`src/rtl/elevator_pkg.sv`:
```
// Shared elevator types: controller state encoding and the floor-index width helper.
// No logic; used by the dispatcher, request bank and display.
// No flow control.
package elevator_pkg;

    typedef enum logic [1:0] {
        IDLE  = 2'd0,
        MOVE  = 2'd1,
        SERVE = 2'd2,
        DOOR  = 2'd3
    } state_t;

    // Bits needed to hold 0..n-1, never less than one.
    function automatic int floor_width(input int n);
        return (n <= 2) ? 1 : $clog2(n);
    endfunction

endpackage

```
`src/rtl/call_scan.sv`:
```
// Combinational scan of the latched calls relative to the car position and sweep direction.
// Latency: zero cycles (pure combinational).
// Backpressure: none; it only observes the request bank.
module call_scan
    import elevator_pkg::*;
#(
    parameter  int FLOORS = 4,
    localparam int FW     = floor_width(FLOORS)
) (
    input  logic [FLOORS-1:0] call_pending,
    input  logic [FW-1:0]     floor_now,
    input  logic              dir_up,
    output logic              above,
    output logic              below,
    output logic              here,
    output logic              next_here,
    output logic              next_beyond,
    output logic              at_end
);

    int cur;

    always_comb begin
        cur         = int'(floor_now);
        above       = 1'b0;
        below       = 1'b0;
        here        = 1'b0;
        next_here   = 1'b0;
        next_beyond = 1'b0;
        for (int i = 0; i < FLOORS; i++) begin
            if (i > cur) above |= call_pending[i];
            if (i < cur) below |= call_pending[i];
            if (i == cur) here |= call_pending[i];
            // "next" is the floor the car reaches when the current move completes
            if (dir_up) begin
                if (i == cur + 1) next_here   |= call_pending[i];
                if (i > cur + 1)  next_beyond |= call_pending[i];
            end else begin
                if (i + 1 == cur) next_here   |= call_pending[i];
                if (i + 1 < cur)  next_beyond |= call_pending[i];
            end
        end
        at_end = dir_up ? (cur == FLOORS - 1) : (cur == 0);
    end

endmodule

```
`src/rtl/elevator_call_dispatcher.sv`:
```
// Collective (SCAN) call dispatcher: moves the car floor by floor, opens the door, clears served calls.
// Latency: clear pulse one cycle after a call is seen at the car's floor; TRAVEL_CYCLES per floor moved.
// Backpressure: none; calls stay latched in the request bank until the one-hot clear pulse consumes them.
module elevator_call_dispatcher
    import elevator_pkg::*;
#(
    parameter  int FLOORS        = 4,
    parameter  int TRAVEL_CYCLES = 8,
    parameter  int DOOR_CYCLES   = 16,
    localparam int FW            = floor_width(FLOORS)
) (
    input  logic              clock,
    input  logic              reset,
    input  logic [FLOORS-1:0] call_pending,
    output logic [FLOORS-1:0] call_clear,
    output logic [FW-1:0]     floor_now,
    output logic              motor_up,
    output logic              motor_down,
    output logic              door_open,
    output logic              dir_up,
    output logic              busy
);

    localparam int TW = floor_width(TRAVEL_CYCLES);
    localparam int DW = floor_width(DOOR_CYCLES);
    localparam logic [TW-1:0] TRAVEL_LOAD = TW'(TRAVEL_CYCLES - 1);
    localparam logic [DW-1:0] DOOR_LOAD   = DW'(DOOR_CYCLES - 1);

    state_t            state, state_nxt;
    logic [FW-1:0]     floor_nxt;
    logic              dir_nxt;
    logic [TW-1:0]     travel_cnt, travel_nxt;
    logic [DW-1:0]     door_cnt, door_nxt;
    logic [FLOORS-1:0] floor_hot;

    logic above, below, here, next_here, next_beyond, at_end;

    call_scan #(
        .FLOORS (FLOORS)
    ) u_scan (
        .call_pending (call_pending),
        .floor_now    (floor_now),
        .dir_up       (dir_up),
        .above        (above),
        .below        (below),
        .here         (here),
        .next_here    (next_here),
        .next_beyond  (next_beyond),
        .at_end       (at_end)
    );

    always_ff @(posedge clock or negedge reset) begin
        if (!reset) begin
            state      <= IDLE;
            floor_now  <= '0;
            dir_up     <= 1'b1;
            travel_cnt <= '0;
            door_cnt   <= '0;
        end else begin
            state      <= state_nxt;
            floor_now  <= floor_nxt;
            dir_up     <= dir_nxt;
            travel_cnt <= travel_nxt;
            door_cnt   <= door_nxt;
        end
    end

    always_comb begin
        state_nxt  = state;
        floor_nxt  = floor_now;
        dir_nxt    = dir_up;
        travel_nxt = travel_cnt;
        door_nxt   = door_cnt;
        unique case (state)
            IDLE: begin
                if (here) begin
                    state_nxt = SERVE;
                end else if (above && (dir_up || !below)) begin
                    state_nxt  = MOVE;
                    dir_nxt    = 1'b1;
                    travel_nxt = TRAVEL_LOAD;
                end else if (below) begin
                    state_nxt  = MOVE;
                    dir_nxt    = 1'b0;
                    travel_nxt = TRAVEL_LOAD;
                end
            end
            MOVE: begin
                if (travel_cnt != '0) begin
                    travel_nxt = travel_cnt - TW'(1);
                end else if (at_end) begin
                    // calls withdrawn under us; never step past the shaft ends
                    state_nxt = IDLE;
                end else begin
                    floor_nxt = dir_up ? floor_now + FW'(1) : floor_now - FW'(1);
                    if (next_here) begin
                        state_nxt = SERVE;
                    end else if (next_beyond) begin
                        travel_nxt = TRAVEL_LOAD;
                    end else begin
                        state_nxt = IDLE;
                    end
                end
            end
            SERVE: begin
                state_nxt = DOOR;
                door_nxt  = DOOR_LOAD;
            end
            DOOR: begin
                if (here) begin
                    door_nxt = DOOR_LOAD;
                end else if (door_cnt == '0) begin
                    state_nxt = IDLE;
                end else begin
                    door_nxt = door_cnt - DW'(1);
                end
            end
            default: state_nxt = IDLE;
        endcase
    end

    always_comb begin
        floor_hot = '0;
        for (int i = 0; i < FLOORS; i++) begin
            floor_hot[i] = (int'(floor_now) == i);
        end
        call_clear = ((state == SERVE) || (state == DOOR && here)) ? floor_hot : '0;
        motor_up   = (state == MOVE) && dir_up;
        motor_down = (state == MOVE) && !dir_up;
        door_open  = (state == DOOR);
        busy       = (state != IDLE);
    end

endmodule

```
`config.mk`:
```
export PLATFORM = asap7
export DESIGN_NAME = elevator_call_dispatcher
export DESIGN_NICKNAME = d
export VERILOG_FILES = /design/src/rtl/elevator_pkg.sv /design/src/rtl/call_scan.sv /design/src/rtl/elevator_call_dispatcher.sv
export SDC_FILE = /design/constraint.sdc
export NUM_CORES = 1
export LEC_CHECK = 0
export BUFFER_PORTS_ARGS = -buffer_cell BUFx2_ASAP7_75t_R
export CORE_MARGIN = 1
export CORE_UTILIZATION = 61
export CORNER = BC
export DETAILED_ROUTE_END_ITERATION = 12
export PLACE_DENSITY = 0.95
export SYNTH_ARGS = -nofsm -noshare
export SYNTH_HDL_FRONTEND = slang
export SYNTH_HIERARCHICAL = 1
export SYNTH_MINIMUM_KEEP_SIZE = 0
export SYNTH_SLANG_ARGS = --single-unit
```
`constraint.sdc`:
```
# times in ps, capacitances in fF
create_clock -name clock -period 455 [get_ports clock]
set_input_delay 91 -clock clock [delete_from_list [all_inputs] [get_ports clock]]
set_output_delay 91 -clock clock [all_outputs]
set_load 1 [all_outputs]
```
==> results of run 1 <==
-- routing by layer --
metal	GRT usage, %	vias up
M3	13.2	74
M5	2.36	0
M7	0	-
M1	-	452
M2	15.6	611
M6	0	0
M4	2.92	11
-- cell families (layout without fill, tap and decap cells) --
kind of cell	after synthesis	after routing	synth area share [%]
AO/OA/AOI/OAI	35	35	25.7
XOR/XNOR	5	5	5.52
buffers and inverters	25	41	9.33
flip-flops	12	12	31.3
other	1	12	0.301
AND/OR/NAND/NOR	42	42	27.9
-- stage by stage --
step / setup WS, ps / area (µm²) / hold slack [ps]
3_3_place_gp: 131 / 16.7 / 38.9
6_report: 87.2 / 17.1 / 39.8
3_5_place_dp: 127 / 16.7 / 38.9
2_1_floorplan: 158 / 15.0 / 37.2
4_1_cts: 90.4 / 17.1 / 39.1
5_1_grt: 78.4 / 17.1 / 40.6
-- sequential cells by signal (all words and copies together) (netlist names) --
signal and count:
floor_now 2, state 2, door_cnt 4, travel_cnt 3, dir_up 1
-- placed cells by master, fill, tap and decap left out, types with 5 or more instances in the layout --
cell,Yosys,final
INVx1,21,21
BUFx2,2,19
AO21x1,13,13
AND3x1,12,12
DFFASRHQNx1,12,12
TIEHIx1,1,12
OA21x2,8,8
NOR2x1,5,5
NAND2x1,5,5
AND2x2,5,5
-- power groups by stage --
stage / logic, mW / registers, mW / clock network, mW
2_1_floorplan: 0.0388 / 0.0410 / 0
3_3_place_gp: 0.0402 / 0.0465 / 0
3_5_place_dp: 0.0407 / 0.0467 / 0
4_1_cts: 0.0408 / 0.0459 / 0.0323
5_1_grt: 0.0429 / 0.0464 / 0.0337
6_report: 0.0411 / 0.0460 / 0.0318
-- how the worst max path moves through the flow --
stage / start / end / slack, ps / cells after the start
2_1_floorplan: floor_now[0]$_DFFE_PN0P_ / call_clear[0] / 158 / 7
3_3_place_gp: call_pending[2] / call_clear[2] / 131 / 8
3_5_place_dp: call_pending[2] / call_clear[0] / 127 / 8
4_1_cts: floor_now[0]$_DFFE_PN0P_ / call_clear[0] / 90 / 8
5_1_grt: floor_now[0]$_DFFE_PN0P_ / call_clear[2] / 78 / 8
6_report: floor_now[0]$_DFFE_PN0P_ / call_clear[0] / 87 / 8
-- final cells by class --
type	instances	area, µm²	area share [%]
Clock buffer	4	0.394	2.30
Sequential cell	12	4.55	26.6
Inverter	21	0.919	5.36
Multi-Input combinational cell	82	8.59	50.1
Tap cell	34	0.991	5.79
Tie cell	12	0.525	3.06
Timing Repair Buffer	16	1.17	6.81
==> summary.txt, run 1 <==
R2R depth = 9
WP data arrival = 277 ps
Setup TNS = 0 ps
# IOs = 17
Critical path fanouts, max = 10
P_leak = 9.98 nW
Die area = 47.3 µm²
Req. time, crit path = 364 ps
Switching share of total power = 36.7%
Fill cells = 115
Core Util, Final = 77.7%
CTS tree = done
Normalized max-slew margin = 62.2%
Max VDD drop = 3.67 mV
Period minus WS final = 368 ps
CTS clk-pin slew, worst paths = 17 ps
Detail Placement HPWL = 201 µm
Uppermost layer routed = M5
Synth top area cells = DFFASRHQNx1, AO21x1, AND3x1, INVx1, OA21x2
Critical path's largest stage delay = 54 ps
Layout Cells excl Fill = 181
Vias in the first global route = 1031
Routed vias = 1148
Root Buffer = BUFx2
Post-synth top area share = 31.3%
Worst path cell trace = INVx1 -> INVx1 -> OA211x2 -> NOR2x1 -> NOR2x1 -> NOR2x1 -> AND3x1 -> BUFx2
CP delay by family, top = simple AND/OR/NAND/NOR gates
Yosys warns = 33
Routed M4 length = 25 µm
Clock tree buffer depth = 2
Main synth FF type = DFFASRHQNx1
Mapped Cells = 120
CORE AREA = 22.1 µm²
MaxCap Viol Count = 0
Worst Clk Skew = 2.22 ps
Tot Pwr = 119 µW
Clock sinks = 12
R2r endpoint = door_cnt[2]$_DFFE_PN0P_
Status = completed
Net count, final = 154
Hold path start = door_cnt[3]$_DFFE_PN0P_
Post-CTS sizing = 0
Post-synth top area cell = DFFASRHQNx1
CP Launch Type = flip-flop
Antenna cells = 0
First-pass GRT wire length = 442 µm
Endpoints failing setup = 0
Port Buf Inserts = 16
Worst Hold Endpoint = door_cnt[3]$_DFFE_PN0P_
Distinct cells, synth = 31
Clk network pwr share = 26.8%
Hold WC Path Type = reg2reg
H-tree lvl count = 1
M2 Wirelength = 93 µm
Cell mode on critical path = NOR2x1
Combinational cell fraction of total power = 34.6%
Buf+Inv Stages, Crit Path = 3
RSZ-0062 raised after global routing = false
Final hold vios = 0
CP endpoint kind = primary output
Area growth syn-to-layout = 17.9%
Final Max Slew Viols = 0
Gr ovfl total = 0
Std cell rows = 17
Internal = 75.3 µW
Routed length per instance = 1.41 µm
Cell Area, Synth = 14.5 µm²
Worst-skew pair later-pin latency = 30 ps
Worst-Margin Slew = 121 ps
GPL Wtd Cong = 0.514
Setup Fix Bufs, Post-CTS = 0
Fmax = 2.72 GHz
Placed Cells = 177
Switch Pwr = 43.7 µW
Clock buffer count from CTS = 3
R2R Setup Slk = 174 ps
Die Ht = 6.88 µm
M3 wire length = 129 µm
Drt drc = 0
Most common cell in the synthesized netlist = INVx1
Hold depth = 1
DR pass1 iterations = 2
Hold Buf Count CTS = 0
Largest net degree at the start of global routing = 18
Kind of critical path = reg2out
Gr usage total = 6.94%
Initial Utilization = 65.9%
Synth Register Bits = 12
Final period util = 80.8%
Post-synthesis sequential area ratio = 31.3%
FF-to-FF Start = floor_now[0]$_DFFE_PN0P_
Commonest cells in the netlist = INVx1, AO21x1, AND3x1, DFFASRHQNx1, OA21x2
Pwr Density = 6950 nW/µm²
Share of post-route cells with drive strength above 1 = 34.0%
Via density = 6.34
Slowest CP cell = DFFASRHQNx1
Seq pwr share = 38.7%
Synth async-reset ratio = 100%
Starting DRT DRC Count = 14
Mapped Avg Cell Area = 0.121 µm²
Routed WL = 256 µm
Die Wd = 6.88 µm
Detail Route Antenna Nets = 0
No activity file was read; power rests on OpenSTA's default activity.
==> inputs of run 2 (changes only) <==
--- a/config.mk
+++ b/config.mk
@@ -7,10 +7,10 @@
 export LEC_CHECK = 0
 export BUFFER_PORTS_ARGS = -buffer_cell BUFx2_ASAP7_75t_R
 export CORE_MARGIN = 1
-export CORE_UTILIZATION = 61
+export CORE_UTILIZATION = 51
 export CORNER = BC
 export DETAILED_ROUTE_END_ITERATION = 12
-export PLACE_DENSITY = 0.95
+export PLACE_DENSITY = 0.87
 export SYNTH_ARGS = -nofsm -noshare
 export SYNTH_HDL_FRONTEND = slang
 export SYNTH_HIERARCHICAL = 1
==> constraint.sdc (replaced) <==
# times in ps, capacitances in fF
create_clock -name clock -period 320 [get_ports clock]
set_input_delay 64 -clock clock [delete_from_list [all_inputs] [get_ports clock]]
set_output_delay 64 -clock clock [all_outputs]
set_load 1 [all_outputs]
==> run 2 against run 1 <==
Via count is 0.17% lower. Clock power is 5% lower. Clock skew is 0.16 ps lower. Combinational power is 42% higher. Critical path type unchanged. Largest power group unchanged. Highest routed layer unchanged.
==> summary.txt, run 2 (synthesized netlist as in run 1, its figures left out) <==
Status = completed
Initial Utilization = 53.5%
CTS clk-pin slew, worst paths = 15 ps
Final period util = 95.8%
Setup Fix Bufs, Post-CTS = 0
Detail Placement HPWL = 214 µm
Clock buffer count from CTS = 3
Cell mode on critical path = NOR2x1
Req. time, crit path = 256 ps
Largest net degree at the start of global routing = 18
Setup TNS = 0 ps
Detail Route Antenna Nets = 0
Gr usage total = 6.31%
Clock tree buffer depth = 2
R2R Setup Slk = 62 ps
Final Max Slew Viols = 0
Pwr Density = 8920 nW/µm²
WP data arrival = 243 ps
Die Ht = 7.34 µm
Routed WL = 265 µm
Die area = 53.8 µm²
Layout Cells excl Fill = 186
Worst-skew pair later-pin latency = 30 ps
R2r endpoint = travel_cnt[2]$_DFFE_PN0P_
# IOs = 17
DR pass1 iterations = 4
H-tree lvl count = 1
MaxCap Viol Count = 0
FF-to-FF Start = floor_now[1]$_DFFE_PN0P_
Std cell rows = 19
Drt drc = 0
Hold WC Path Type = in2async
Placed Cells = 183
Endpoints failing setup = 0
Clock sinks = 12
Antenna cells = 0
Vias in the first global route = 1064
CP endpoint kind = primary output
Routed length per instance = 1.42 µm
PnR worst setup slack = 13.3 ps
Worst setup path end = call_clear[2]
Die Wd = 7.34 µm
Fill cells = 156
Worst-Margin Slew = 118 ps
Fmax = 3.26 GHz
FF+latch area = 4.55 µm²
Reg with most FFs = door_cnt
Root Buffer = BUFx2
GPL Wtd Cong = 0.489
Commonest non-fill, non-tap cell in the layout = INVx1
Net count, final = 156
Commonest non-fill, non-tap cells in the layout = INVx1, BUFx2, AO21x1
P_leak = 10.1 nW
CORE AREA = 27.1 µm²
CTS tree = done
Worst path cell trace = INVx1 -> INVx1 -> OA211x2 -> NOR2x1 -> NOR2x1 -> NOR2x1 -> AND3x1 -> BUFx2
Share of post-route cells with drive strength above 1 = 35.1%
CP startpoint = floor_now[0]$_DFFE_PN0P_
CP Launch Type = flip-flop
Final hold vios = 0
Via density = 6.16
Starting DRT DRC Count = 10
Slowest CP cell = DFFASRHQNx1
Normalized max-slew margin = 63.3%
Max VDD drop = 5.09 mV
Biggest regs = door_cnt: 4 flops, travel_cnt: 3 flops
Critical path's largest stage delay = 54 ps
Routed vias = 1146
Kind of critical path = reg2out
R2R depth = 10
Period minus WS final = 307 ps
Critical path fanouts, max = 6
Area growth syn-to-layout = 18.8%
Pre-CTS setup slack = 41.7 ps
RSZ-0062 raised after global routing = false
Max reg flops = 4
Worst Clk Skew = 2.06 ps
Area of the multi-input gates = 8.59 µm²
Port Buf Inserts = 16
First-pass GRT wire length = 436 µm
Gr ovfl total = 0
-- run 2: cell types whose count changed in the layout (fill, tap and decap cells not counted), sizes merged --
cell	delta
BUF	+1
-- run 2: timing repair --
item,4_1_cts,5_1_grt
setup endpoints to repair,0,3
resized for setup,0,1
hold buffers,0,0
-- run 2: final cells by class --
class	instances	share of cell area (%)
sequential	12	26.4
tap	38	6.42
inverter	21	5.41
timing repair buffer	18	7.77
multi-input combinational	82	49.7
clock buffer	3	1.27
tie	12	3.04
-- run 2: through the flow --
| stage | total power, mW | hold WS, ps | instance area (µm²) | utilization [%] |
|---|---|---|---|---|
| after floorplan | 0.113 | 37.2 | 15.0 | - |
| after global placement | 0.123 | 39.1 | 17.0 | 62.7 |
| after detailed placement | 0.124 | 39.3 | 17.0 | 62.7 |
| after CTS | 0.154 | 35.1 | 17.2 | 63.5 |
| after global routing | 0.158 | 34.8 | 17.3 | 63.6 |
| final | 0.154 | 35.4 | 17.3 | 63.6 |
-- run 2: metal layers --
layer	vias up	GRT usage (%)	wire length [µm]
M2	617	13.5	96
M7	-	0	0
M1	455	-	-
M5	0	2.88	11
M6	0	0	0
M3	63	12.9	136
M4	11	1.61	20
-- run 2: how the worst min path moves through the flow --
stage | endpoint | depth (start not counted) | slack (ps) | from
2_1_floorplan | door_cnt[3]$_DFFE_PN0P_ | 1 | 37 | door_cnt[3]$_DFFE_PN0P_
3_3_place_gp | door_cnt[3]$_DFFE_PN0P_ | 1 | 39 | door_cnt[3]$_DFFE_PN0P_
3_5_place_dp | door_cnt[3]$_DFFE_PN0P_ | 1 | 39 | door_cnt[3]$_DFFE_PN0P_
4_1_cts | floor_now[1]$_DFFE_PN0P_ | 1 | 35 | reset
5_1_grt | floor_now[1]$_DFFE_PN0P_ | 1 | 35 | reset
6_report | floor_now[1]$_DFFE_PN0P_ | 1 | 35 | reset
-- run 2: where the power goes --
group	switching, mW	internal, mW
sequential	0.0155	0.0499
clock	0.0175	0.0127
combinational	0.0276	0.0307
total	0.0606	0.0933
-- run 2: worst max-delay path: cells and delay by family, from the launching register on --
family	cells	cell delay (ps)
flip-flops	1	54
buffers and inverters	3	45
AND/OR/NAND/NOR	4	80
AO/OA/AOI/OAI	1	33
